--- src/rtl/pipe_perf_monitor.sv ---
// Pipeline performance monitor: cycle/event counters with a cycle budget and a frozen
// snapshot streamed over valid/ready. Define PERF_SATURATE_EN for saturating counters + ovf_o.
module pipe_perf_monitor #(
  parameter int unsigned NUM_EVT    = 2,
  parameter int unsigned CNT_W      = 32,
  parameter int unsigned PC_W       = 32,
  parameter int unsigned MAX_CYCLES = 30,
  localparam int unsigned DATA_W    = (CNT_W > PC_W) ? CNT_W : PC_W,
  localparam int unsigned IDX_W     = $clog2(NUM_EVT + 2)
) (
  input  logic               clk_i,
  input  logic               rst_i,
  input  logic               start_i,
  input  logic               clr_i,
  input  logic [NUM_EVT-1:0] evt_i,
  input  logic [PC_W-1:0]    pc_i,
  input  logic               dump_req_i,
  input  logic               dump_ready_i,
  output logic               dump_valid_o,
  output logic [DATA_W-1:0]  dump_data_o,
  output logic [IDX_W-1:0]   dump_idx_o,
  output logic               dump_last_o,
  output logic               halt_o,
  output logic [CNT_W-1:0]   cycle_o
`ifdef PERF_SATURATE_EN
  ,
  output logic [NUM_EVT:0]   ovf_o
`endif
);

  typedef enum logic [1:0] {StIdle, StRun, StHalt} cnt_state_e;
  typedef enum logic {StDIdle, StDSend} dump_state_e;

  localparam logic [IDX_W-1:0] LastIdx    = IDX_W'(NUM_EVT + 1);
  localparam logic [CNT_W-1:0] BudgetLast = CNT_W'(MAX_CYCLES - 1);

  cnt_state_e                      cnt_state_q;
  dump_state_e                     dump_state_q;
  logic                            halt_q;
  logic [CNT_W-1:0]                cycle_cnt_q, cycle_inc;
  logic [NUM_EVT-1:0][CNT_W-1:0]   evt_cnt_q, evt_inc;
  logic [PC_W-1:0]                 last_pc_q;
  logic [CNT_W-1:0]                snap_cycle_q;
  logic [NUM_EVT-1:0][CNT_W-1:0]   snap_evt_q;
  logic [PC_W-1:0]                 snap_pc_q;
  logic [IDX_W-1:0]                dump_idx_q;
  logic                            budget_hit;
`ifdef PERF_SATURATE_EN
  logic [NUM_EVT:0]                ovf_q, ovf_hit;
`endif

  // Incremented values used on a counting edge
  always_comb begin
    evt_inc = '0;
`ifdef PERF_SATURATE_EN
    ovf_hit    = '0;
    ovf_hit[0] = &cycle_cnt_q;
    cycle_inc  = ovf_hit[0] ? cycle_cnt_q : cycle_cnt_q + CNT_W'(1);
    for (int k = 0; k < NUM_EVT; k++) begin
      ovf_hit[k+1] = evt_i[k] & (&evt_cnt_q[k]);
      evt_inc[k]   = (evt_i[k] && !(&evt_cnt_q[k])) ? evt_cnt_q[k] + CNT_W'(1) : evt_cnt_q[k];
    end
`else
    cycle_inc = cycle_cnt_q + CNT_W'(1);
    for (int k = 0; k < NUM_EVT; k++) begin
      evt_inc[k] = evt_cnt_q[k] + CNT_W'(evt_i[k]);
    end
`endif
  end

  assign budget_hit = (MAX_CYCLES != 0) && (cycle_cnt_q == BudgetLast);

  always_ff @(posedge clk_i) begin
    if (!rst_i) begin
      cnt_state_q <= StIdle;
      halt_q      <= 1'b0;
      cycle_cnt_q <= '0;
      evt_cnt_q   <= '0;
      last_pc_q   <= '0;
`ifdef PERF_SATURATE_EN
      ovf_q       <= '0;
`endif
    end else if (clr_i) begin
      cnt_state_q <= StIdle;
      halt_q      <= 1'b0;
      cycle_cnt_q <= '0;
      evt_cnt_q   <= '0;
      last_pc_q   <= '0;
`ifdef PERF_SATURATE_EN
      ovf_q       <= '0;
`endif
    end else begin
      case (cnt_state_q)
        StIdle: begin
          if (start_i) cnt_state_q <= StRun;
        end
        StRun: begin
          if (start_i) begin
            cycle_cnt_q <= cycle_inc;
            evt_cnt_q   <= evt_inc;
            last_pc_q   <= pc_i;
`ifdef PERF_SATURATE_EN
            ovf_q       <= ovf_q | ovf_hit;
`endif
            if (budget_hit) begin
              cnt_state_q <= StHalt;
              halt_q      <= 1'b1;
            end
          end
        end
        StHalt: begin
        end
        default: begin
          cnt_state_q <= StIdle;
          halt_q      <= 1'b0;
        end
      endcase
    end
  end

  // Snapshot takes pre-edge counter values; clr_i deliberately does not touch the dump path
  always_ff @(posedge clk_i) begin
    if (!rst_i) begin
      dump_state_q <= StDIdle;
      dump_idx_q   <= '0;
      snap_cycle_q <= '0;
      snap_evt_q   <= '0;
      snap_pc_q    <= '0;
    end else begin
      case (dump_state_q)
        StDIdle: begin
          if (dump_req_i) begin
            snap_cycle_q <= cycle_cnt_q;
            snap_evt_q   <= evt_cnt_q;
            snap_pc_q    <= last_pc_q;
            dump_idx_q   <= '0;
            dump_state_q <= StDSend;
          end
        end
        StDSend: begin
          if (dump_ready_i) begin
            if (dump_idx_q == LastIdx) begin
              dump_idx_q   <= '0;
              dump_state_q <= StDIdle;
            end else begin
              dump_idx_q <= dump_idx_q + IDX_W'(1);
            end
          end
        end
        default: dump_state_q <= StDIdle;
      endcase
    end
  end

  assign dump_valid_o = (dump_state_q == StDSend);
  assign dump_idx_o   = dump_idx_q;
  assign dump_last_o  = dump_valid_o && (dump_idx_q == LastIdx);

  always_comb begin
    dump_data_o = '0;
    if (dump_valid_o) begin
      if (dump_idx_q == '0) begin
        dump_data_o = DATA_W'(snap_cycle_q);
      end else if (dump_idx_q == LastIdx) begin
        dump_data_o = DATA_W'(snap_pc_q);
      end
      for (int k = 0; k < NUM_EVT; k++) begin
        if (dump_idx_q == IDX_W'(k + 1)) dump_data_o = DATA_W'(snap_evt_q[k]);
      end
    end
  end

  assign halt_o  = halt_q;
  assign cycle_o = cycle_cnt_q;
`ifdef PERF_SATURATE_EN
  assign ovf_o   = ovf_q;
`endif

endmodule

--- config.mk ---
export PLATFORM = ihp-sg13g2
export DESIGN_NAME = pipe_perf_monitor
export DESIGN_NICKNAME = d
export VERILOG_FILES = /design/src/rtl/pipe_perf_monitor.sv
export SDC_FILE = /design/constraint.sdc
export NUM_CORES = 1
export LEC_CHECK = 0
export ABC_AREA = 1
export BUFFER_PORTS_ARGS = -buffer_cell sg13g2_buf_2
export CAP_MARGIN = 5
export CORE_ASPECT_RATIO = 2
export CORE_UTILIZATION = 50
export CTS_CLUSTER_DIAMETER = 200
export DETAILED_ROUTE_END_ITERATION = 8
export GPL_TIMING_DRIVEN = 0
export MAX_ROUTING_LAYER = Metal4
export PLACE_DENSITY = 0.74
export SYNTH_ARGS = -nofsm -noshare
export SYNTH_HDL_FRONTEND = slang
export SYNTH_SLANG_ARGS = --single-unit
--- constraint.sdc ---
create_clock -name clk_i -period 2.5 [get_ports clk_i]
set_clock_uncertainty 0.1 [all_clocks]
set_input_delay 0.25 -clock clk_i [delete_from_list [all_inputs] [get_ports clk_i]]
set_output_delay 0.25 -clock clk_i [all_outputs]
set_load 0.05 [all_outputs]
* Word-level counts from Yosys, hierarchy flattened
Index checks and enable logic that the tools add are counted.
** Operators by class
- Add/subtract/negate cells :: 4
- Equal/unequal tests :: 11
- Multiplexer cells :: 20
- Bitwise gates (word level) :: 4
- Reductions and logical operators :: 10
** Operator list (count)
- 32-bit two-way mux :: 5
- 32-bit by 1-bit adder with 32-bit output :: 2
- 32-bit by 1-bit adder with 32-bit output, second input constant :: 1
- 32-bit by 5-bit equality test with 1-bit output, second input constant :: 1
- 2-bit two-way mux :: 6
- 2-bit inequality test, second input constant :: 5
- 2-bit equality test, second input constant :: 3
- 2-bit one-hot mux with 3 select lines :: 1
- 2-bit AND reduction :: 3
- 1-bit two-way mux :: 5
- 2-bit by 1-bit equality test with 1-bit output, second input constant :: 2
- 2-bit logical NOT :: 2
- 1-bit inverter :: 4
- 1-bit one-hot mux with 2 select lines :: 2
- 2-bit one-hot mux with 2 select lines :: 1
- 4-bit AND reduction :: 1
- 2-bit OR reduction :: 2
- 3-bit AND reduction :: 1
- 2-bit by 1-bit adder with 2-bit output, second input constant :: 1
- 1-bit logical AND :: 1
** Word-level totals
- Bits in registers :: 262
- Input bits :: 40
- Output and inout bits :: 69
- Word-level logic and storage cells :: 61

* Logic depth before layout (Yosys ltp)
Gate-level depths: netlist (run 1).
- Word-level depth :: 6
- Depth in mapped cells :: 23
- Gate-level depth less buffers :: 23

* Worst setup path before layout (run 1)
No wires, ideal clock.
- Path kind :: register -> register
- Start :: register cycle_cnt_q[1] (netlist: cycle_o[1])
- End :: register cycle_cnt_q[31] (netlist: cycle_o[31])
- Setup time :: 0.121 ns
- Arrival time :: 2.296 ns
- Setup slack :: -0.017 ns
- Stages on the path, launching flop included :: 16
- Buffers on the path :: 0
- Cell sequence :: dfrbpq_1 nand2_1 nor2b_1 nand3_1 nor3_2 nand4_1 nor3_2 nand4_1 nor3_2 nand4_1 nor3_2 nand4_1 nor3_2 nand3_1 nand2_1 nor2b_1
** On the way
- Word-level cells in the longest chain between the ends :: 1
** Ends and longest elaborated chain
- start, declared :: RTL line 40 : logic [CNT_W-1:0] cycle_cnt_q, cycle_inc;
- start signal, assigned :: RTL line 99 : cycle_cnt_q <= cycle_inc;
- 32-bit by 1-bit adder with 32-bit output :: RTL line 64 : cycle_inc = cycle_cnt_q + CNT_W'(1);
Every way passes these cells.
A chain may end at the register's enable or synchronous reset.

==> results of run 1 <==
==> final cells by class <==
| cell class | count | area (um2) | share of cell area (%) |
|---|---|---|---|
| clock buffer | 49 | 2220 | 7.64 |
| clock inverter | 1 | 7.26 | 0.0249 |
| buffer | 80 | 581 | 2.00 |
| inverter | 209 | 1160 | 4.00 |
| tie | 262 | 1900 | 6.54 |
| multi-input combinational | 807 | 7510 | 25.8 |
| sequential | 262 | 12800 | 44.1 |
| timing repair buffer | 348 | 2870 | 9.87 |
==> cell usage in the layout (no fill, tap or decap) <==
cell / count
sg13g2_a21oi_1: 172
sg13g2_nor3_1: 76
sg13g2_a22oi_1: 1
sg13g2_nor2b_1: 4
sg13g2_inv_4: 1
sg13g2_buf_4: 3
sg13g2_inv_2: 12
sg13g2_dfrbpq_1: 259
sg13g2_inv_1: 197
sg13g2_xnor2_1: 1
sg13g2_buf_1: 295
sg13g2_nand3b_1: 1
sg13g2_and2_2: 1
sg13g2_a221oi_1: 34
sg13g2_and2_1: 3
sg13g2_o21ai_1: 198
sg13g2_nand2b_1: 1
sg13g2_buf_8: 6
sg13g2_nand4_1: 19
sg13g2_a21oi_2: 1
sg13g2_buf_2: 124
sg13g2_tiehi: 262
sg13g2_buf_16: 49
sg13g2_nand2_2: 23
sg13g2_nand3_1: 12
sg13g2_nor2_1: 132
sg13g2_nor4_1: 7
sg13g2_nor3_2: 22
sg13g2_nor2_2: 31
sg13g2_dfrbpq_2: 3
sg13g2_nor4_2: 3
sg13g2_nand2_1: 65
==> routing by layer <==
metal	track usage (%)	vias to the layer above	part of all wire (%)
Metal5	-	-	0
Metal4	3.03	0	12
Metal3	14.3	626	34
Metal2	34.6	5486	54
Metal1	-	5834	-
==> sequential cells by signal (all words and copies together) (netlist names) <==
name / cells
last_pc_q: 32
cnt_state_q: 2
halt_o: 1
snap_evt_q: 64
dump_idx_o: 2
dump_valid_o: 1
evt_cnt_q: 64
snap_cycle_q: 32
snap_pc_q: 32
cycle_o: 32
==> worst paths after layout <==
check	from	to	slack, ns	cells after the start
worst max-delay path	cnt_state_q[0]	evt_cnt_q[22]	-0.24	27
worst min-delay path	pc_i[2]	last_pc_q[2]	0.05	3
worst max register to register	cnt_state_q[0]	evt_cnt_q[22]	-0.24	27
worst min register to register	last_pc_q[28]	last_pc_q[28]	0.19	2
==> worst register-to-register path: stages, from the launching register on <==
cell             delay (ns)
sg13g2_dfrbpq_2        0.19
sg13g2_nand2_2         0.05
sg13g2_nor2_2          0.07
sg13g2_buf_8           0.09
sg13g2_nand3_1         0.11
sg13g2_nor2_2          0.10
sg13g2_nand2_2         0.07
sg13g2_nor2_2          0.08
sg13g2_nand2_2         0.07
sg13g2_buf_2           0.09
sg13g2_nor2_2          0.08
sg13g2_nand2_2         0.07
sg13g2_nor2_2          0.08
sg13g2_nand2_2         0.06
sg13g2_nor2_2          0.07
sg13g2_nand4_1         0.09
sg13g2_buf_2           0.11
sg13g2_nor3_2          0.08
sg13g2_nand3_1         0.16
sg13g2_nor3_2          0.17
sg13g2_buf_1           0.12
sg13g2_buf_1           0.07
sg13g2_and2_2          0.11
sg13g2_nand2_2         0.06
sg13g2_buf_4           0.09
sg13g2_nor2_2          0.07
sg13g2_nor2_2          0.05
sg13g2_nor3_2          0.06
==> repair_timing <==
| item | CTS | global route |
|---|---|---|
| gates resized for setup | 29 | 75 |
| setup buffers | 151 | 58 |
| setup endpoints to repair | 33 | 40 |
| pin swaps | 31 | 55 |
| cloned | 0 | 0 |
==> logic make-up (layout without fill, tap and decap cells) <==
family / after synthesis / count (layout)
XOR/XNOR: 1 / 1
flip-flops: 262 / 262
AND/OR/NAND/NOR: 400 / 400
other: 1 / 262
AO/OA/AOI/OAI: 406 / 406
buffers and inverters: 289 / 687
==> power by group <==
part / switching, mW / total, mW / internal [mW]
Clock: 1.35 / 4.20 / 2.85
Combinational: 0.378 / 0.512 / 0.134
Sequential: 0.0499 / 5.90 / 5.85
Total: 1.78 / 10.6 / 8.83
==> run summary, run 1 <==
RUN STATUS
------------------------------------------------------------------------------------------------------
Run status                                                                                finished with violations
Violated checks                                                                           setup timing

GLOBAL ROUTE
------------------------------------------------------------------------------------------------------
Initial antenna violation count                                                                      0
Maximum number of pins on one net before global-route repair                                        11
Total grt overflow                                                                                   0
Total routing usage reported by global routing                                                   17.0%
Global-route wire length before repair                                                        82100 um
Vias in the first global route                                                                   11400

POWER AND IR DROP
------------------------------------------------------------------------------------------------------
Power per Cell Area                                                                         365 nW/um2
Reported leakage power                                                                         1030 nW
Peak supply drop                                                                               3.41 mV
Power Total                                                                                    10.6 mW

STA
------------------------------------------------------------------------------------------------------
Slew headroom                                                                                    86.4%
RSZ-0062 raised after global routing                                                               yes
Final number of setup-violating endpoints                                                           19
Final critical-path setup slack                                                              -0.242 ns
Total Negative Setup Slacks                                                                   -2.55 ns
Minimum clock period                                                                           2.74 ns
Pins over their fanout limit                                                                         0
Final worst-path cycle share                                                                      110%
WHS                                                                                          0.0536 ns
Upper clock frequency limit                                                                  0.365 GHz
Final Hold Viols                                                                                     0
Max-slew violations                                                                                  0
Slew at the pin with the worst max-slew slack                                                 0.342 ns

YOSYS
------------------------------------------------------------------------------------------------------
Post-synthesis xor/xnor area fraction                                                          0.0667%
Synth top cells by count                                                                  sg13g2_dfrbpq_1 (262), sg13g2_inv_1 (209), sg13g2_o21ai_1 (198)
Area leader, netlist                                                                      sg13g2_dfrbpq_1
Simple-gate portion of the synthesized area                                                      15.3%
Multiplexer share of the synthesized area                                                           0%
Compound-Gate Fraction of Synth Area                                                             17.8%
Leading post-synthesis cells by cell area                                                 sg13g2_dfrbpq_1 (59%), sg13g2_o21ai_1 (8.2%), sg13g2_a21oi_1 (7.2%), sg13g2_inv_1 (5.2%), sg13g2_nor2_1 (5.2%)
Fraction of the yosys area taken by sequential cells                                             58.9%
Flops & latches, synth                                                                             262
Post-Syn Area per Cell                                                                        16.0 um2
Synth unique cells                                                                                  22
Cell area after technology mapping                                                           21800 um2
Warnings from Yosys                                                                                  1
Top FF cell, synth                                                                        sg13g2_dfrbpq_1
Cells after Synth                                                                                 1359
Combinational family with the most area after synthesis                                   compound AO/OA/AOI/OAI gates
Share of the synthesized area in the top cell type                                               58.9%
Cell with the most instances after synthesis                                              sg13g2_dfrbpq_1

FINAL LAYOUT
------------------------------------------------------------------------------------------------------
Number of fill cells in the layout                                                                2040
Ratio of cells with drive above 1 in the final layout                                            13.8%
Area Overhead vs Synth                                                                           33.6%
Nets                                                                                              2052
End-of-flow core utilization                                                                     68.1%
Final design area excluding fillers                                                          29100 um2
Cell Count, Final, Fillers Out                                                                    2018
Number of diodes added for antenna fixing                                                            0

DIE
------------------------------------------------------------------------------------------------------
Die outline width                                                                               183 um
Initial Utilization                                                                              50.9%
Core area                                                                                    42800 um2
Overall die area                                                                             60300 um2
Tap Count                                                                                            0
Number of rows in the core area                                                                     77
Ports placed on the boundary                                                                       109
Die Y                                                                                           330 um

CLOCK TREE
------------------------------------------------------------------------------------------------------
Clock root buffer master                                                                  sg13g2_buf_16
Clock latency of the later-clocked register in the worst-skew pair                             0.27 ns
Total of hold buffers inserted after clock tree synthesis                                            0
Clock transition at the register clock pins on the worst setup and hold paths after CTS        0.03 ns
Clock sink count                                                                                   262
H-tree level count                                                                                   3
Clock Tree Buf Depth                                                                                 3
Clock tree from TritonCTS                                                                        built
Num CTS Buffers                                                                                     42

CRITICAL PATH
------------------------------------------------------------------------------------------------------
Type of the worst setup path                                                              flip-flop to flip-flop
Worst EP required                                                                              2.53 ns
Category of the worst setup path launch point                                                flip-flop
Kind of end point of the critical path                                                       flip-flop
Peak fanout along the critical path                                                                  3
Family with the most delay on the worst path                                              simple AND/OR/NAND/NOR gates
Endpoint arrival time on the critical path                                                     2.78 ns
Worst Path Buf+Inv                                                                                   6
Slowest cell on the critical path                                                         sg13g2_dfrbpq_2
Worst path max stage delay                                                                     0.19 ns
Cell repeated most along the worst path                                                   sg13g2_nor2_2

PLACED DESIGN
------------------------------------------------------------------------------------------------------
Buffers added on ports                                                                             107
Area of placed instances                                                                     25200 um2
Placer Congestion                                                                                0.582
Cell count after placement                                                                        1805
Detail Placement HPWL                                                                         40900 um
Post-place setup slack                                                                       -0.680 ns

ROUTING
------------------------------------------------------------------------------------------------------
DRT Metal2 WL                                                                                 30300 um
Metal4 wire len                                                                                6620 um
Antenna viol nets, final                                                                             0
Average wire per standard cell                                                                 27.7 um
DRC violation count after routing                                                                    0
Detailed-router iteration count before antenna repair                                                5
Sum of routed wire length over all layers                                                     55900 um
Via Count                                                                                        11900
Initial DRC count                                                                                  872
WL Metal3                                                                                     19000 um
Routed vias/inst                                                                                  5.92

WORST HOLD PATH
------------------------------------------------------------------------------------------------------
Worst hold path type                                                                      primary input to flip-flop

RUN
------------------------------------------------------------------------------------------------------
Max-cap violation count                                                                              0

(Power assumes the default switching activity.)
==> run 2, diff against run 1 <==
- ABC_AREA: 1 -> 0
- PLACE_DENSITY: 0.74 -> 0.71
- clock period: 2.5 -> 3.15 ns (I/O delays scaled with it)
==> run 2 against run 1 <==
The run now ends clean; first-iteration DRC count fell by 23%; combinational power fell by 40%; register-to-register slack improved by 1.0 ns; sequential power fell by 23%; final area rose by 0.21%; flip-flop and latch count did not move; global-route usage fell by 1.9 points; synthesized cell count fell by 12%; clock-buffer cell count did not move; power fell by 23%; non-clock buffer count fell by 156; largest power group unchanged.
==> run summary, run 2 <==
CRITICAL PATH
------------------------------------------------------------------------------------------------------
Critical Path, Cell by Cell                                                               buf_2 > buf_1 > buf_1 > buf_1 > mux4_1 > and2_1 > buf_2
Worst EP required                                                                              2.73 ns
Kind of end point of the critical path                                                     output port
Slowest cell on the critical path                                                         sg13g2_buf_1
Peak fanout along the critical path                                                                  8
Category of the worst setup path launch point                                                flip-flop
Type of the worst setup path                                                              flip-flop to output port
Worst Path Buf+Inv                                                                                   5
Endpoint arrival time on the critical path                                                     2.20 ns
Family with the most delay on the worst path                                              buffers and inverters
Worst path max stage delay                                                                     0.41 ns
Cell repeated most along the worst path                                                   sg13g2_buf_1

PLACED DESIGN
------------------------------------------------------------------------------------------------------
Buffers added on ports                                                                             107
Cell count after placement                                                                        1637
Detail Placement HPWL                                                                         42400 um
Placer Congestion                                                                                0.633
Post-place setup slack                                                                        0.782 ns

DIE
------------------------------------------------------------------------------------------------------
Core area                                                                                    46300 um2
Die Y                                                                                           342 um
Die outline width                                                                               189 um
Overall die area                                                                             64500 um2
Ports placed on the boundary                                                                       109
Tap Count                                                                                            0
Initial Utilization                                                                              50.9%
Number of rows in the core area                                                                     80

YOSYS
------------------------------------------------------------------------------------------------------
Flops & latches, synth                                                                             262
Warnings from Yosys                                                                                  1
Cells after Synth                                                                                 1201
Cell with the most instances after synthesis                                              sg13g2_dfrbpq_1
Leading post-synthesis cells by cell area                                                 sg13g2_dfrbpq_1 (54%), sg13g2_mux2_1 (8.9%), sg13g2_and2_1 (6.5%), sg13g2_mux4_1 (5.2%), sg13g2_nand2_1 (3.4%)
Synth top cells by count                                                                  sg13g2_dfrbpq_1 (262), sg13g2_and2_1 (169), sg13g2_mux2_1 (115)
Post-Syn Area per Cell                                                                        19.6 um2
Fraction of the yosys area taken by sequential cells                                             54.5%
Top FF cell, synth                                                                        sg13g2_dfrbpq_1
Cell area after technology mapping                                                           23600 um2
Synth unique cells                                                                                  32
Share of the synthesized area in the top cell type                                               54.5%
Area leader, netlist                                                                      sg13g2_dfrbpq_1

STA
------------------------------------------------------------------------------------------------------
Minimum clock period                                                                           2.62 ns
Final Hold Viols                                                                                     0
Final number of setup-violating endpoints                                                            0
Final critical-path setup slack                                                               0.534 ns
Max-slew violations                                                                                  0
Total Negative Setup Slacks                                                                       0 ns
Slew at the pin with the worst max-slew slack                                                 0.554 ns
Upper clock frequency limit                                                                  0.382 GHz
RSZ-0062 raised after global routing                                                                no
Final worst-path cycle share                                                                     83.0%
Slew headroom                                                                                    77.9%
Pins over their fanout limit                                                                         0

GLOBAL ROUTE
------------------------------------------------------------------------------------------------------
Global-route wire length before repair                                                        78100 um
Initial antenna violation count                                                                      1
Total routing usage reported by global routing                                                   15.2%
Vias in the first global route                                                                    9980
Total grt overflow                                                                                   0
Maximum number of pins on one net before global-route repair                                         9

CLOCK TREE
------------------------------------------------------------------------------------------------------
Num CTS Buffers                                                                                     42
Clock Tree Buf Depth                                                                                 3
Clock sink count                                                                                   262
H-tree level count                                                                                   3
# Post-CTS Setup Buffers                                                                             0
Clock root buffer master                                                                  sg13g2_buf_16
Clock transition at the register clock pins on the worst setup and hold paths after CTS        0.02 ns
Clock tree from TritonCTS                                                                        built
CTS-repair resized insts                                                                             0
Clock latency of the later-clocked register in the worst-skew pair                             0.26 ns
Total of hold buffers inserted after clock tree synthesis                                            0

FINAL LAYOUT
------------------------------------------------------------------------------------------------------
Cell Count, Final, Fillers Out                                                                    1687
Ratio of cells with drive above 1 in the final layout                                            11.1%
Number of fill cells in the layout                                                                2295
Commonest non-fill, non-tap cells in the layout                                           sg13g2_dfrbpq_1 (262), sg13g2_tiehi (262), sg13g2_and2_1 (169)
End-of-flow core utilization                                                                     63.0%
Nets                                                                                              1721
Number of diodes added for antenna fixing                                                            0
Area Overhead vs Synth                                                                           23.7%
Largest registers                                                                         evt_cnt_q x64, snap_evt_q x64

ROUTING
------------------------------------------------------------------------------------------------------
Average wire per standard cell                                                                 31.4 um
Antenna viol nets, final                                                                             0
Routed vias/inst                                                                                  5.95
Detailed-router iteration count before antenna repair                                                5
Sum of routed wire length over all layers                                                     53000 um
Initial DRC count                                                                                  675
Via Count                                                                                        10000
DRC violation count after routing                                                                    0

RUN STATUS
------------------------------------------------------------------------------------------------------
Run status                                                                                finished clean

POWER AND IR DROP
------------------------------------------------------------------------------------------------------
Power per Cell Area                                                                         279 nW/um2
Switching power summed over all nets                                                           1.24 mW
Reported leakage power                                                                         1240 nW
Peak supply drop                                                                               3.95 mV
Combinational group share of total power                                                          3.7%
Sequential share of power                                                                        55.5%
Sw frac                                                                                          15.2%
Int Pwr                                                                                        6.91 mW
Portion of total power attributed to the clock network                                           40.7%

WORST HOLD PATH
------------------------------------------------------------------------------------------------------
Worst hold path type                                                                      primary input to flip-flop

RUN
------------------------------------------------------------------------------------------------------
Max-cap violation count                                                                              0

==> run 2: cell types whose count changed in the layout (fill, tap and decap cells not counted), sizes merged, moves of 84 or more <==
cell,delta
a21oi,-119
and2,+165
buf,-156
inv,-193
mux2,+116
nor3,-84
o21ai,-162
==> run 2: cell type report <==
cell class                 count  area, um2  area share [%]
buffer                        97        846            2.90
clock buffer                  49       2220            7.62
clock inverter                 1       7.26          0.0249
inverter                      16       87.1           0.299
multi-input combinational    825       9790            33.6
sequential                   262      12800            44.0
tie                          262       1900            6.52
timing repair buffer         175       1460            5.02
==> run 2: worst paths after layout <==
path / startpoint / cells past startpoint / slack, ns / endpoint
max reg2reg: dump_valid_o / 11 / 0.78 / snap_evt_q[25]
min: dump_ready_i / 2 / 0.12 / dump_valid_o
max: dump_idx_o[0] / 7 / 0.53 / dump_data_o[17]
min reg2reg: last_pc_q[22] / 2 / 0.20 / last_pc_q[22]
==> run 2: kinds of logic (layout without fill, tap and decap cells) <==
group | Yosys count | count (layout) | share of synthesized area (%)
buffers and inverters | 113 | 338 | 3.96
xor gates and xnor gates | 77 | 77 | 4.74
and+or+nand+nor | 509 | 509 | 19.2
muxes | 148 | 148 | 14.1
AOI/OAI and AO/OA | 91 | 91 | 3.52
DFF | 262 | 262 | 54.5
other | 1 | 262 | 0.0308
==> run 2: routing by layer <==
layer,share of wire (%),track usage [%],vias to the layer above,wire length [um]
Metal1,-,-,5042,-
Metal2,58,31.9,4586,30600
Metal3,34,12.9,405,18200
Metal4,7.8,1.39,0,4130
Metal5,0,-,-,0
==> run 2: power by group through the flow <==
stage	sequential (mW)	combinational, mW	clock (mW)
after floorplan	4.56	0.198	0
after global placement	4.56	0.271	0
after detailed placement	4.56	0.300	0
after CTS	4.52	0.301	3.32
after global routing	4.52	0.330	3.44
final	4.52	0.306	3.32
==> run 2: through the flow <==
step	hold WS [ns]	area [um2]	power, mW
finish	0.120	29200	8.15
global route	0.0897	29200	8.29
CTS	0.0890	29200	8.15
detailed placement	0.191	26900	4.86
global placement	0.187	26400	4.83
floorplan	0.177	25500	4.76
==> run 3, diff against run 2 <==
- clock period: 3.15 -> 2.45 ns (I/O delays scaled with it)
==> run 3 against run 2 <==
Sequential share of layout area barely moved; global-route usage unchanged; non-clock buffer count did not move; combinational power is 28% higher; critical path depth increased by 4; core utilization hardly changed; sequential power rose by 29%; flip-flop and latch count unchanged; via count is 0.40% lower; clock-buffer cell count is the same; power grew 29%; critical endpoint is now snap_evt_q[13].
==> run summary, run 3 (synthesized netlist as in run 2, its figures left out) <==
RUN STATUS
------------------------------------------------------------------------------------------------------
Run status                                                                                finished clean

FINAL LAYOUT
------------------------------------------------------------------------------------------------------
Area Overhead vs Synth                                                                           23.8%
Area of the multi-input gates                                                                 9790 um2
Largest registers                                                                         evt_cnt_q x64, snap_evt_q x64
Number of fill cells in the layout                                                                2294
Ratio of cells with drive above 1 in the final layout                                            11.4%
Number of diodes added for antenna fixing                                                            0
Commonest non-fill, non-tap cells in the layout                                           sg13g2_dfrbpq_1 (262), sg13g2_tiehi (262), sg13g2_and2_1 (169)
Register area                                                                                12800 um2
Nets                                                                                              1721
Final design area excluding fillers                                                          29200 um2

ROUTING
------------------------------------------------------------------------------------------------------
Antenna viol nets, final                                                                             0
Routed vias/inst                                                                                  5.92
Sum of routed wire length over all layers                                                     53000 um
Via Count                                                                                         9993
Average wire per standard cell                                                                 31.4 um
Initial DRC count                                                                                  670
DRC violation count after routing                                                                    0
Detailed-router iteration count before antenna repair                                                5

DIE
------------------------------------------------------------------------------------------------------
Core area                                                                                    46300 um2
Initial Utilization                                                                              50.9%
Overall die area                                                                             64500 um2
Number of rows in the core area                                                                     80
Die outline width                                                                               189 um
Ports placed on the boundary                                                                       109
Die Y                                                                                           342 um
Tap Count                                                                                            0

CLOCK TREE
------------------------------------------------------------------------------------------------------
Clock transition at the register clock pins on the worst setup and hold paths after CTS        0.02 ns
Num CTS Buffers                                                                                     42
Clock Tree Buf Depth                                                                                 3
Total of hold buffers inserted after clock tree synthesis                                            0
H-tree level count                                                                                   3
Clock tree from TritonCTS                                                                        built
# Post-CTS Setup Buffers                                                                             0
Clock root buffer master                                                                  sg13g2_buf_16
Clock sink count                                                                                   262
Clock latency of the later-clocked register in the worst-skew pair                             0.26 ns

STA
------------------------------------------------------------------------------------------------------
Minimum clock period                                                                           2.30 ns
Final number of setup-violating endpoints                                                            0
Final worst-path cycle share                                                                     93.8%
Slew at the pin with the worst max-slew slack                                                 0.558 ns
Final Hold Viols                                                                                     0
Slew headroom                                                                                    77.8%
RSZ-0062 raised after global routing                                                                no
Final critical-path setup slack                                                               0.151 ns
WHS                                                                                          0.0453 ns
Max-slew violations                                                                                  0
Upper clock frequency limit                                                                  0.435 GHz
Total Negative Setup Slacks                                                                       0 ns
Pins over their fanout limit                                                                         0

GLOBAL ROUTE
------------------------------------------------------------------------------------------------------
Global-route wire length before repair                                                        78100 um
Total grt overflow                                                                                   0
Maximum number of pins on one net before global-route repair                                         9
Vias in the first global route                                                                    9980
Initial antenna violation count                                                                      1
Total routing usage reported by global routing                                                   15.2%

CRITICAL PATH
------------------------------------------------------------------------------------------------------
Type of the worst setup path                                                              flip-flop to flip-flop
Worst EP required                                                                              2.49 ns
Endpoint arrival time on the critical path                                                     2.34 ns
Peak fanout along the critical path                                                                  8
Kind of end point of the critical path                                                       flip-flop
Category of the worst setup path launch point                                                flip-flop
Reg2reg path depth                                                                                  11

RUN
------------------------------------------------------------------------------------------------------
Max-cap violation count                                                                              0

POWER AND IR DROP
------------------------------------------------------------------------------------------------------
Power Total                                                                                    10.5 mW
Power per Cell Area                                                                         359 nW/um2
Reported leakage power                                                                         1240 nW
Peak supply drop                                                                               5.12 mV

PLACED DESIGN
------------------------------------------------------------------------------------------------------
Buffers added on ports                                                                             107
Placer Congestion                                                                                0.633
Post-place setup slack                                                                       0.0821 ns
Area of placed instances                                                                     26900 um2
Detail Placement HPWL                                                                         42400 um

WORST HOLD PATH
------------------------------------------------------------------------------------------------------
Number of stages on the worst hold path                                                              2
Worst hold path type                                                                      primary input to flip-flop

## run 3: cell count changes in the layout (fill, tap and decap cells not counted)
cell / before / now
sg13g2_buf_1: 139 / 134
sg13g2_buf_2: 124 / 129
## run 3: final cells by class
| cell class | instances | share of cell area, % |
|---|---|---|
| inverter | 16 | 0.299 |
| sequential | 262 | 44.0 |
| timing repair buffer | 175 | 5.05 |
| multi-input combinational | 825 | 33.6 |
| buffer | 97 | 2.90 |
| tie | 262 | 6.52 |
| clock buffer | 49 | 7.62 |
| clock inverter | 1 | 0.0249 |
## run 3: critical path, stage by stage (launching register included)
cell and delay (ns):
sg13g2_dfrbpq_1 0.23, sg13g2_buf_2 0.13, sg13g2_buf_1 0.26, sg13g2_inv_1 0.12, sg13g2_nand2_1 0.05, sg13g2_buf_1 0.19
sg13g2_buf_2 0.15, sg13g2_buf_1 0.23, sg13g2_buf_2 0.17, sg13g2_buf_1 0.26, sg13g2_mux2_1 0.22, sg13g2_and2_1 0.08
## run 3: routing by layer
metal / wire, um / vias up / global-route usage, %
Metal5: 0 / - / -
Metal4: 4030 / 0 / 1.39
Metal3: 18200 / 387 / 12.9
Metal2: 30700 / 4563 / 31.9
Metal1: - / 5043 / -
## run 3: power by group
part	internal (mW)	switching, mW
logic	0.168	0.225
clock network	2.91	1.36
registers	5.81	0.00633
## run 3: worst paths after layout
kind | from | to | slack [ns]
setup reg to reg | dump_valid_o | snap_evt_q[13] | 0.15
hold reg to reg | last_pc_q[22] | last_pc_q[22] | 0.20
hold / removal | dump_ready_i | dump_valid_o | 0.05
setup / recovery | dump_valid_o | snap_evt_q[13] | 0.15
## run 3: what timing repair did
item / 4_1_cts / 5_1_grt
setup endpoints to repair: 16 / 26
gates resized for setup: 2 / 3
hold endpoints to repair: 0 / 0
## run 3: through the flow
| stage | cells | utilization [%] |
|---|---|---|
| floorplan | 1462 | - |
| global placement | 1569 | 57.1 |
| detailed placement | 1637 | 58.2 |
| CTS | 1687 | 63.0 |
| global route | 1687 | 63.0 |
| finish | 1687 | 63.0 |
